$ cat src/rtl/syn_fifo_ctrl.sv
`default_nettype none
// ============================================================================
//  Module   : syn_fifo_ctrl
//  Purpose  : Pointer/flag controller that turns the syn_16x8 dual-port RAM
//             into a synchronous FIFO with occupancy and sticky error flags.
//  Revision : 1.0  initial release
// ============================================================================
module syn_fifo_ctrl #(
    parameter int RAM_WIDTH  = 8,
    parameter int RAM_DEPTH  = 16,
    parameter int ADDR_SIZE  = 4,
    parameter int AFULL_LVL  = 14,
    parameter int AEMPTY_LVL = 2
) (
    input  logic                 clk,
    input  logic                 reset,
    input  logic                 push,
    input  logic                 pop,
    input  logic [RAM_WIDTH-1:0] data_in,
    input  logic                 clr_err,
    output logic                 ram_write,
    output logic                 ram_read,
    output logic [ADDR_SIZE-1:0] ram_write_addr,
    output logic [ADDR_SIZE-1:0] ram_read_addr,
    output logic [RAM_WIDTH-1:0] ram_data_in,
    output logic [ADDR_SIZE:0]   count,
    output logic                 full,
    output logic                 empty,
    output logic                 almost_full,
    output logic                 almost_empty,
    output logic                 rd_valid,
    output logic                 overflow,
    output logic                 underflow
);

    localparam logic [ADDR_SIZE:0] c_DEPTH      = (ADDR_SIZE+1)'(RAM_DEPTH);
    localparam logic [ADDR_SIZE:0] c_AFULL_LVL  = (ADDR_SIZE+1)'(AFULL_LVL);
    localparam logic [ADDR_SIZE:0] c_AEMPTY_LVL = (ADDR_SIZE+1)'(AEMPTY_LVL);
    localparam logic [ADDR_SIZE:0] c_ONE        = (ADDR_SIZE+1)'(1);

    logic [ADDR_SIZE-1:0] r_wr_ptr;
    logic [ADDR_SIZE-1:0] r_rd_ptr;
    logic [ADDR_SIZE:0]   r_count;
    logic                 r_rd_valid;
    logic                 r_overflow;
    logic                 r_underflow;

    logic                 w_full;
    logic                 w_empty;
    logic                 w_push_ok;
    logic                 w_pop_ok;

    assign w_full    = (r_count == c_DEPTH);
    assign w_empty   = (r_count == '0);
    assign w_pop_ok  = pop & ~w_empty;
    // A push into a full FIFO is still legal when a pop frees the slot this cycle.
    assign w_push_ok = push & (~w_full | w_pop_ok);

    always_ff @(posedge clk) begin
        if (reset) begin
            r_wr_ptr    <= '0;
            r_rd_ptr    <= '0;
            r_count     <= '0;
            r_rd_valid  <= 1'b0;
            r_overflow  <= 1'b0;
            r_underflow <= 1'b0;
        end else begin
            r_rd_valid <= w_pop_ok;
            if (w_push_ok) r_wr_ptr <= r_wr_ptr + 1'b1;
            if (w_pop_ok)  r_rd_ptr <= r_rd_ptr + 1'b1;

            case ({w_push_ok, w_pop_ok})
                2'b10:   r_count <= r_count + c_ONE;
                2'b01:   r_count <= r_count - c_ONE;
                default: r_count <= r_count;
            endcase

            // Setting outranks clearing so an error in the clear cycle is not lost.
            if (push & w_full & ~pop) r_overflow <= 1'b1;
            else if (clr_err)         r_overflow <= 1'b0;

            if (pop & w_empty)        r_underflow <= 1'b1;
            else if (clr_err)         r_underflow <= 1'b0;
        end
    end

    assign ram_write      = w_push_ok;
    assign ram_read       = w_pop_ok;
    assign ram_write_addr = r_wr_ptr;
    assign ram_read_addr  = r_rd_ptr;
    assign ram_data_in    = data_in;
    assign count          = r_count;
    assign full           = w_full;
    assign empty          = w_empty;
    assign almost_full    = (r_count >= c_AFULL_LVL);
    assign almost_empty   = (r_count <= c_AEMPTY_LVL);
    assign rd_valid       = r_rd_valid;
    assign overflow       = r_overflow;
    assign underflow      = r_underflow;

endmodule
`default_nettype wire

$ cat config.mk
export PLATFORM = ihp-sg13g2
export DESIGN_NAME = syn_fifo_ctrl
export DESIGN_NICKNAME = d
export VERILOG_FILES = /design/src/rtl/syn_fifo_ctrl.sv
export SDC_FILE = /design/constraint.sdc
export NUM_CORES = 1
export LEC_CHECK = 0
export BUFFER_PORTS_ARGS = -buffer_cell sg13g2_buf_2
export CORE_AREA = 18 18 81 84
export CTS_BUF_LIST = sg13g2_buf_2 sg13g2_buf_4 sg13g2_buf_8
export CTS_CLUSTER_DIAMETER = 50
export DETAILED_ROUTE_END_ITERATION = 10
export DIE_AREA = 0 0 99 102
export PLACE_DENSITY = 0.77
export SYNTH_ARGS = -nofsm -noshare
export SYNTH_HDL_FRONTEND = slang
export SYNTH_SLANG_ARGS = --single-unit
$ cat constraint.sdc
create_clock -name clk -period 1.2 [get_ports clk]
set_input_delay 0.24 -clock clk [delete_from_list [all_inputs] [get_ports clk]]
set_output_delay 0.24 -clock clk [all_outputs]
set_load 0.05 [all_outputs]
; ---- Word level (Yosys, flattened, before mapping)
; Index checks and enable logic that the tools add are counted.
[totals]
register_bits = 16
input_bits = 13
output_inout_bits = 30
elab_cells = 32
[classes]
n_addsub = 4
order_cmp = 2
n_eq_ne = 3
mux = 4
bitwise_logic = 9
n_reduce_logical = 4
[ops]
columns = cell, n
row1 = $pmux 5 s2, 1
row2 = $add 4x1->4 const B, 2
row3 = $reduce_bool 2->1, 3
row4 = $add 5x1->5 const B, 1
row5 = $and 1x1->1, 5
row6 = $eq 5x5->1 const B, 1
row7 = $ge 5x4->1 const B, 1
row8 = $le 5x2->1 const B, 1
row9 = $logic_not 5->1, 1
row10 = $sub 5x1->5 const B, 1
row11 = $mux 1, 3
row12 = $not 1->1, 3
row13 = $eq 2x1->1 const B, 1
row14 = $eq 2x2->1 const B, 1
row15 = $or 1x1->1, 1

; ---- Depth between registers and ports, before layout
; Gate-level depths: netlist (run 1).
[logic_depth]
ltp_word = 7
ltp_mapped = 6
mapped_depth_nobuf = 4

; ---- Worst setup path after synthesis (run 1)
; No wires, ideal clock.
[synth_path]
path_kind = reg-to-reg
startpoint = register r_count[1] (netlist: count[1])
endpoint = register r_wr_ptr[0] (netlist: ram_write_addr[0])
arrival_time_ns = 1.192
required_time_ns = 1.077
path_slack_ns = -0.115
stages_incl_launch_ff = 6
synth_period_minus_slack_ns = 1.315
path_cell_list = dfrbpq_1 > buf_16 > nor4_2 > a21oi_1 > xnor2_1 > nor2_1
[synth_via]
elab_chain_len = 5
[synth_lines]
columns = element, line_no
row1 = from (decl), 43  ; logic [ADDR_SIZE:0] r_count;
row2 = from (signal assigned), 73  ; 2'b10: r_count <= r_count + c_ONE;
row3 = from (signal assigned), 74  ; 2'b01: r_count <= r_count - c_ONE;
row4 = from (signal assigned), 75  ; default: r_count <= r_count;
row5 = $logic_not 5->1, 54  ; assign w_empty = (r_count == '0);
row6 = $not 1->1, 55  ; assign w_pop_ok = pop & ~w_empty;
row7 = $and 1x1->1, 55
row8 = $or 1x1->1 *, 57  ; assign w_push_ok = push & (~w_full | w_pop_ok);
row9 = $and 1x1->1 *, 57
row10 = named net ram_write, 21  ; output logic ram_write,
row11 = to (signal assigned), 69  ; if (w_push_ok) r_wr_ptr <= r_wr_ptr + 1'b1;
row12 = to (decl), 41  ; logic [ADDR_SIZE-1:0] r_wr_ptr;
; The timed path passes the listed nets; every way through them passes the cells marked *.
; A chain may end at the register's enable or synchronous reset.

; ---- Worst setup path after layout (run 1)
[layout_path]
startpoint = register r_count[3] (netlist: count[3])
endpoint = output ram_read
[layout_via]
elab_chain_len = 3
[layout_lines]
columns = element, line_no
row1 = $logic_not 5->1, 54
row2 = $not 1->1, 55
row3 = $and 1x1->1, 55
row4 = to (decl), 22  ; output logic ram_read,
; No other way between the ends.

==> results of run 1 <==
-- kinds of logic (layout without fill, tap and decap cells) --
logic type | count (synthesis) | in the layout | share of synthesized area
buffers and inverters | 18 | 54 | 0.106
other | 1 | 16 | 0.00411
muxes | 1 | 1 | 0.0103
xor gates and xnor gates | 5 | 5 | 0.0411
AOI/OAI and AO/OA | 25 | 25 | 0.142
DFF | 16 | 16 | 0.444
and+or+nand+nor | 46 | 46 | 0.254
-- cells in the final DEF, fill, tap and decap left out, drive strengths merged --
| master | instances |
|---|---|
| buf | 50 |
| tiehi | 16 |
| dfrbpq | 16 |
| a21oi | 12 |
| nor2 | 11 |
| nand3 | 7 |
| o21ai | 6 |
| nand2 | 5 |
| nand4 | 5 |
| or3 | 4 |
| a21o | 4 |
| xnor2 | 4 |
| nor2b | 4 |
| inv | 4 |
| nand2b | 3 |
| and2 | 2 |
| a22oi | 2 |
| nand3b | 2 |
| nor4 | 1 |
| or4 | 1 |
| or2 | 1 |
| mux2 | 1 |
| a221oi | 1 |
| xor2 | 1 |
-- power breakdown --
| part | internal, mW | switching, mW | total [mW] |
|---|---|---|---|
| combinational | 0.0731 | 0.125 | 0.198 |
| sequential | 0.746 | 0.0147 | 0.761 |
| clock | 0.114 | 0.123 | 0.237 |
-- cell type report --
cell class                      instances  area share
Clock buffer                            7      0.0289
Multi-Input combinational cell         77       0.364
Inverter                                4      0.0108
Timing Repair Buffer                   43       0.183
Tie cell                               16      0.0529
Sequential cell                        16       0.361
-- sequential cells by signal, summed over array words and instances, names as in the netlist --
signal / count
count: 5
overflow: 1
ram_write_addr: 4
ram_read_addr: 4
rd_valid: 1
underflow: 1
-- worst max-delay path, stage by stage, from the launching register on --
cell and delay (ns):
dfrbpq_2 0.22, or4_1 0.23, o21ai_1 0.14, inv_2 0.06, buf_8 0.09
-- final timing paths --
kind	to	start	cells past startpoint	slack, ns
setup / recovery	ram_read	count[3]	4	0.04
hold / removal	count[1]	reset	2	0.19
setup reg to reg	ram_read_addr[2]	count[3]	6	0.10
hold reg to reg	overflow	overflow	2	0.33
-- what timing repair did --
item / in CTS / in global routing
setup buffers: 1 / 7
pin swaps: 2 / 3
gates resized for setup: 4 / 6
endpoints found under the setup margin: 4 / 5
-- metal layers --
layer,vias up,part of all wire,track usage
Metal5,-,0,0
Metal4,0,0.034,0.000940
Metal3,27,0.37,0.0628
Metal2,389,0.59,0.146
Metal1,476,-,-
==> impl_results.md, run 1 <==
* Die X at 99 µm
* Pre-antenna DRT Iters at 4
* Starting Density at 0.441
* Fin area at 0.00219 mm²
* Maximum fanout along the worst path at 7
* Max Cap Viol at 0
* Finished Layout Cells at 163
* DP Wirelength at 2.80 mm
* Share of the synthesized area in the top cell type at 0.444
* TAP cells at 0
* Routability cong. at 0.488
* Final Max Tran Viols at 0
* GRT Total Usage at 0.0502
* H-tree depth at 2
* Share of layout cells above drive strength 1 at 0.294
* Total wire length at 3.56 mm
* Ports at 43
* DRC at 0
* CTS buffer count at 5
* Final period util at 0.968
* Worst slew pin tran at 0.158 ns
* WP data required at 0.96 ns
* Max-fanout violation count at 0
* Number of hold buffers added after cts at 0
* Setup_tns at 0 ns
* Peak VDD IR at 8780 µV
* Root Buffer: buf_2
* Routed Antenna Nets at 0
* Worst Hold Margin at 0.194 ns
* Cell count after synthesis at 112
* Wire length of the first global-routing pass at 5.32 mm
* Clk Latency, worst-skew pair at 0.19 ns
* CP Launch Type: register
* Post-route core utilization at 0.547
* Mapped cell area at 0.00177 mm²
* CP arrival at 0.92 ns
* CTS tree: done
* Unrepaired setup endpoints after global routing: true
* Final setup violation count at 0
* Footprint of the multi-input gates at 798 µm²
* Outcome: complete, no violations
* Placed Cells at 148
* Initial antenna violation count at 0
* Fmax at 861 MHz
* Crit path capture type: primary output
* Unique masters post-synth at 30
* Chip height at 102 µm
* Synth warn at 1
* Drt wl/cell at 21.8 µm
* Post-place setup slack at 0.0902 ns
* Metal3 WL at 1.32 mm
* Worst Slack Setup Final at 0.0389 ns
* Prevailing post-synth register cell: dfrbpq_1
* Vias per cell at 5.47
* Hold Path Class: input pin to register
* Inserted Diodes at 0
* Hold Violations, Final at 0
* DR iter-0 viols at 56
* Global route overflow at 0
* Max_slew headroom at 0.937
* Pleak at 121 nW
* Top-count cell post-synth: dfrbpq_1
* Worst-path clk slew at 0.05 ns
* Synth cell count leaders: 16 x dfrbpq_1, 12 x a21oi_1, 10 x buf_1, 10 x nor2_1, 7 x nand3_1
* Row count at 17
* Via Count at 892
* Max Buffers Root-to-Sink at 2
* Metal4 WL at 120 µm
* Die area at 0.0101 mm²
* Nets at 176
* Vias in the first global route at 807
* Seq/Total Area, Yosys at 0.444
* Core area at 0.00401 mm²
* FF/Latch Area at 791 µm²
* Syn-to-layout area delta at 24.1%
* Post-synthesis register bit count at 16
* Power density cells at 545 mW/mm²
* Tot Pwr at 1.20 mW
* Final worst path period need at 1.16 ns
* Area contributors post-synth: dfrbpq_1 44%, a21oi_1 6.2%, buf_1 4.1%
* Syn Area/Cell at 15.8 µm²
* Largest net degree at the start of global routing at 9
* Fin Clk Skew at 0.0128 ns
* Metal2 wire length at 2.11 mm
* Placed cell areas at 0.00202 mm²
* Area leader, netlist: dfrbpq_1
* Setup Crit Path Kind: register to primary output
* Fill cells at 237
* Port Buffers at 26
* Clk sinks at 16
No activity file was read; power rests on OpenSTA's default activity.
==> run 2: changes to the inputs <==
--- a/config.mk
+++ b/config.mk
@@ -5,13 +5,14 @@
 export SDC_FILE = /design/constraint.sdc
 export NUM_CORES = 1
 export LEC_CHECK = 0
+export ABC_AREA = 1
 export BUFFER_PORTS_ARGS = -buffer_cell sg13g2_buf_2
 export CORE_AREA = 18 18 81 84
 export CTS_BUF_LIST = sg13g2_buf_2 sg13g2_buf_4 sg13g2_buf_8
 export CTS_CLUSTER_DIAMETER = 50
 export DETAILED_ROUTE_END_ITERATION = 10
 export DIE_AREA = 0 0 99 102
-export PLACE_DENSITY = 0.77
+export PLACE_DENSITY = 0.72
 export SYNTH_ARGS = -nofsm -noshare
 export SYNTH_HDL_FRONTEND = slang
 export SYNTH_SLANG_ARGS = --single-unit
==> impl_results.md, run 2 <==
* Outcome: complete, no violations
* DRC at 0
* Prevailing post-synth register cell: dfrbpq_1
* Post-place setup slack at 0.0772 ns
* Final worst path period need at 1.18 ns
* Commonest non-fill, non-tap cell in the layout: buf_2
* Hold Violations, Final at 0
* Maximum fanout along the worst path at 4
* GRT Total Usage at 0.0485
* Row count at 17
* Share of layout cells above drive strength 1 at 0.303
* Inserted Diodes at 0
* Global route overflow at 0
* Worst r2r src: count[0]
* Area contributors post-synth: dfrbpq_1 49%, nand2_1 8.1%, nor3_1 5.6%
* CTS buffer count at 5
* H-tree depth at 2
* Most frequent cells in the layout: 30 x buf_2, 20 x buf_1, 17 x nand2_1, 16 x tiehi, 13 x inv_1
* Syn Area/Cell at 14.0 µm²
* Max FFs per register at 5
* Worst Slack Setup Final at 0.0244 ns
* Via Count at 866
* Setup_tns at 0 ns
* Max-fanout violation count at 0
* Vias per cell at 4.95
* Metal2 wire length at 2.14 mm
* Die X at 99 µm
* Synth cell count leaders: 18 x nand2_1, 16 x dfrbpq_1, 13 x inv_1
* Chip height at 102 µm
* Drt wl/cell at 19.8 µm
* Die area at 0.0101 mm²
* TAP cells at 0
* Top-count cell post-synth: nand2_1
* DR iter-0 viols at 97
* Pre-antenna DRT Iters at 4
* Routability cong. at 0.490
* Share of the synthesized area in the top cell type at 0.486
* Fin Clk Skew at 0.0130 ns
* Initial antenna violation count at 0
* Max Buffers Root-to-Sink at 2
* Vias in the first global route at 810
* Placed cell areas at 0.00193 mm²
* Port Buffers at 26
* Reg2reg path depth at 10
* Largest net degree at the start of global routing at 9
* Worst-path clk slew at 0.06 ns
* Number of hold buffers added after cts at 0
* Main combinational cell family by area after synthesis: simple AND/OR/NAND/NOR gates
* Unrepaired setup endpoints after global routing: true
* WP data required at 1.26 ns
* Hold Path Class: input pin to register
* DP Wirelength at 2.66 mm
* Worst R2R End: count[0]
* Setup Crit Path Kind: register to register
* Post-route core utilization at 0.543
* Synth warn at 1
* Final period util at 0.980
* Unique masters post-synth at 20
* Setup crit start: count[0]
* Mapped cell area at 0.00161 mm²
* Starting Density at 0.402
* Final Max Tran Viols at 0
* Nets at 188
* Routed Antenna Nets at 0
* Metal3 WL at 1.24 mm
* Fin area at 0.00218 mm²
* Cell count after synthesis at 115
* Worst slew pin tran at 0.174 ns
* CTS tree: done
* Seq/Total Area, Yosys at 0.486
* Total wire length at 3.47 mm
* Post-synthesis compound-gate area fraction at 0.0450
* Clk sinks at 16
* CP Launch Type: register
* Reg-to-reg slack, setup at 0.02 ns
* Crit path capture type: register
* Post-synthesis mux area share at 0.0124
* Core area at 0.00401 mm²
* Worst Hold Margin at 0.228 ns
* Peak VDD IR at 6010 µV
* Simple-gate share of the synthesized area at 0.346
* Metal4 WL at 92 µm
* Xor/xnor cell area share of the yosys netlist at 0
* Power density cells at 748 mW/mm²
* CP arrival at 1.23 ns
* Root Buffer: buf_2
* Area leader, netlist: dfrbpq_1
* Wire length of the first global-routing pass at 5.22 mm
* Fmax at 851 MHz
* Syn-to-layout area delta at 35.1%
* Max Cap Viol at 0
* Clk Latency, worst-skew pair at 0.19 ns
* Ports at 43
* Post-synthesis register bit count at 16
* CP endpoint: count[0]
* Pleak at 126 nW
* Final setup violation count at 0
* Max_slew headroom at 0.931
run 2: cell count changes after synthesis, sizes merged, moves of 3 or more:
cell,delta
nor2b,+4
nand2,+16
a21o,-4
nor3,+10
nand4,-5
a21oi,-7
or3,-4
buf,-4
xnor2,-4
o21ai,-3
inv,+10
run 2: per-stage QoR:
stage,cells,power (mW)
detailed placement,151,1.29
floorplan,130,1.20
global route,175,1.70
finish,175,1.63
CTS,161,1.54
global placement,151,1.28
run 2: area by class of cell:
cell class / count / area (µm²)
tie cells: 16 / 116
multi-input cells: 74 / 673
repair buffers: 48 / 454
clock buffers: 7 / 63.5
inverters: 14 / 81.6
flip-flops and latches: 16 / 791
fillers: 232 / 1830
run 2: critical path, stage by stage, from the launching register on:
cell	delay [ns]
dfrbpq_2	0.19
nor2_2	0.10
nand3_1	0.15
nor2b_2	0.10
nor2b_2	0.07
buf_1	0.08
nand2_2	0.04
nand2_2	0.07
buf_1	0.10
o21ai_1	0.10
a21oi_1	0.05
run 2: worst min path at each step:
stage,startpoint,to,slack (ns),depth (start not counted)
CTS,reset,ram_read_addr[2],0.23,2
global placement,count[0],count[0],0.29,1
global route,reset,ram_read_addr[2],0.22,2
detailed placement,underflow,underflow,0.30,2
floorplan,reset,ram_read_addr[0],0.30,1
finish,reset,ram_read_addr[2],0.23,2
run 2: logic make-up (layout without fill, tap and decap cells):
kind of cell | count (synthesis) | after routing
simple gates | 65 | 65
flops | 16 | 16
other cells | 1 | 16
compound gates | 8 | 8
buf+inv | 24 | 69
mux | 1 | 1
run 2: power by group:
| part | total [mW] | switching (mW) | internal, mW |
|---|---|---|---|
| combinational | 0.574 | 0.343 | 0.231 |
| clock | 0.240 | 0.126 | 0.114 |
| sequential | 0.817 | 0.0236 | 0.793 |
| total | 1.63 | 0.493 | 1.14 |
run 2: per-layer routing:
metal / part of all wire / global-route usage
Metal4: 0.027 / 0
Metal5: 0 / 0
Metal2: 0.62 / 0.137
Metal3: 0.36 / 0.0647
run 2: what timing repair did:
action                                  in CTS  in global routing
pin swaps                                    3                  4
hold endpoints to repair                     0                  0
endpoints found under the setup margin       2                  8
setup buffers                                3                 14
resized for setup                            3                  7
==> run 3: changes to the inputs <==
--- a/config.mk
+++ b/config.mk
@@ -6,12 +6,13 @@
 export NUM_CORES = 1
 export LEC_CHECK = 0
 export ABC_AREA = 1
-export BUFFER_PORTS_ARGS = -buffer_cell sg13g2_buf_2
-export CORE_AREA = 18 18 81 84
+export BUFFER_PORTS_ARGS = -buffer_cell sg13g2_buf_4
+export CORE_AREA = 25 25 88 91
 export CTS_BUF_LIST = sg13g2_buf_2 sg13g2_buf_4 sg13g2_buf_8
 export CTS_CLUSTER_DIAMETER = 50
 export DETAILED_ROUTE_END_ITERATION = 10
-export DIE_AREA = 0 0 99 102
+export DIE_AREA = 0 0 113 116
+export GPL_TIMING_DRIVEN = 0
 export PLACE_DENSITY = 0.72
 export SYNTH_ARGS = -nofsm -noshare
 export SYNTH_HDL_FRONTEND = slang
==> impl_results.md, run 3 (synthesized netlist as in run 2, its figures left out) <==
* Clk sinks at 16
* Drt wl/cell at 20.7 µm
* Pre-antenna DRT Iters at 4
* Initial antenna violation count at 0
* CTS tree: done
* Hold Violations, Final at 0
* Max_slew headroom at 0.936
* Max-fanout violation count at 0
* Final period util at 0.993
* Max FFs per register at 5
* Peak VDD IR at 5070 µV
* Via Count at 910
* Vias in the first global route at 868
* Most frequent cells in the layout: 32 x buf_4, 25 x buf_1, 17 x nand2_1, 16 x tiehi, 12 x dfrbpq_1
* Chip height at 116 µm
* Finished Layout Cells at 190
* Unrepaired setup endpoints after global routing: true
* Setup Crit Path Kind: register to register
* Placed Cells at 165
* Power density cells at 686 mW/mm²
* Max Cap Viol at 0
* CP arrival at 1.24 ns
* Worst-path clk slew at 0.05 ns
* Clk Latency, worst-skew pair at 0.18 ns
* Final worst path period need at 1.19 ns
* TAP cells at 0
* Placed cell areas at 0.00224 mm²
* Wire length of the first global-routing pass at 5.73 mm
* Pleak at 112 nW
* Syn-to-layout area delta at 54.9%
* Global route overflow at 0
* Largest net degree at the start of global routing at 9
* Fin area at 0.00250 mm²
* Total wire length at 3.94 mm
* DP Wirelength at 3.08 mm
* Crit path capture type: register
* Root Buffer: buf_2
* CP delay by family, top: buffers and inverters
* Commonest non-fill, non-tap cell in the layout: buf_4
* Cell mode on critical path: nand3_1
* Core area at 0.00401 mm²
* Fmax at 839 MHz
* Final Max Tran Viols at 0
* Final setup violation count at 0
* CP Launch Type: register
* Tot Pwr at 1.71 mW
* Inserted Diodes at 0
* Fin Clk Skew at 0.00257 ns
* DR iter-0 viols at 96
* Routability cong. at 0.496
* Crit path cell chain: inv_1 -> nand3_1 -> buf_2 -> nand3_1 -> buf_8 -> buf_1 -> o21ai_1 -> a21oi_1 -> nor3_1
* Fill cells at 220
* H-tree depth at 2
* Hold Path Class: input pin to register
* GRT Total Usage at 0.0413
* CTS buffer count at 5
* Nets at 202
* Maximum fanout along the worst path at 7
* Crit-path slowest cell: dfrbpq_1
* Setup_tns at 0 ns
* Share of layout cells above drive strength 1 at 0.353
* Starting Density at 0.402
* WP data required at 1.25 ns
* Vias per cell at 4.79
* Max Buffers Root-to-Sink at 2
* Ports at 43
* Die area at 0.0131 mm²
* Outcome: complete, no violations
* Worst slew pin tran at 0.161 ns
* Die X at 113 µm
* Port Buffers at 34
* DRC at 0
* Routed Antenna Nets at 0
* Row count at 17
* Worst path max stage delay at 0.25 ns
* Crit path buffers/inverters at 4
-- run 3: cell count changes in the layout (fill, tap and decap cells not counted), sizes merged --
cell | before | now
buf | 55 | 70
-- run 3: metal layers --
metal   vias to the layer above  track usage  wire, µm
Metal3                       31       0.0557      1460
Metal1                      497            -         -
Metal2                      382        0.115      2320
Metal4                        0            0       161
Metal5                        -            0         0
-- run 3: power by group --
group	internal (mW)	total [mW]	switching, mW
Combinational	0.271	0.635	0.365
Sequential	0.794	0.825	0.0311
Clock	0.130	0.254	0.124
-- run 3: per-stage QoR --
stage                     hold slack [ns]  worst slack [ns]  utilization
after global routing                0.178           -0.0900        0.623
after floorplan                     0.299            0.0136            -
after global placement              0.296            0.0883        0.558
final                               0.206           0.00800        0.623
after detailed placement            0.297            0.0655        0.560
after CTS                           0.200            0.0286        0.587
-- run 3: final cells by class --
| class | instances | area (µm²) | area share |
|---|---|---|---|
| multi-input cells | 74 | 684 | 0.274 |
| inverters | 14 | 85.3 | 0.0341 |
| flip-flops and latches | 16 | 791 | 0.317 |
| tie cells | 16 | 116 | 0.0465 |
| clock buffers | 8 | 72.6 | 0.0290 |
| repair buffers | 52 | 660 | 0.264 |
| plain buffers | 10 | 88.9 | 0.0356 |
-- run 3: path summary, 6_finish.rpt --
kind / slack (ns) / start / cells after the start / endpoint
max: 0.008 / count[4] / 9 / count[4]
min: 0.21 / reset / 2 / ram_read_addr[1]
max reg2reg: 0.008 / count[4] / 9 / count[4]
min reg2reg: 0.31 / underflow / 2 / underflow
-- run 3: repair_timing --
item | CTS | global route
setup buffers | 4 | 14
hold buffers | 0 | 0
hold endpoints to repair | 0 | 0
pin swaps | 3 | 6
setup endpoints to repair | 2 | 9
resized for setup | 2 | 8
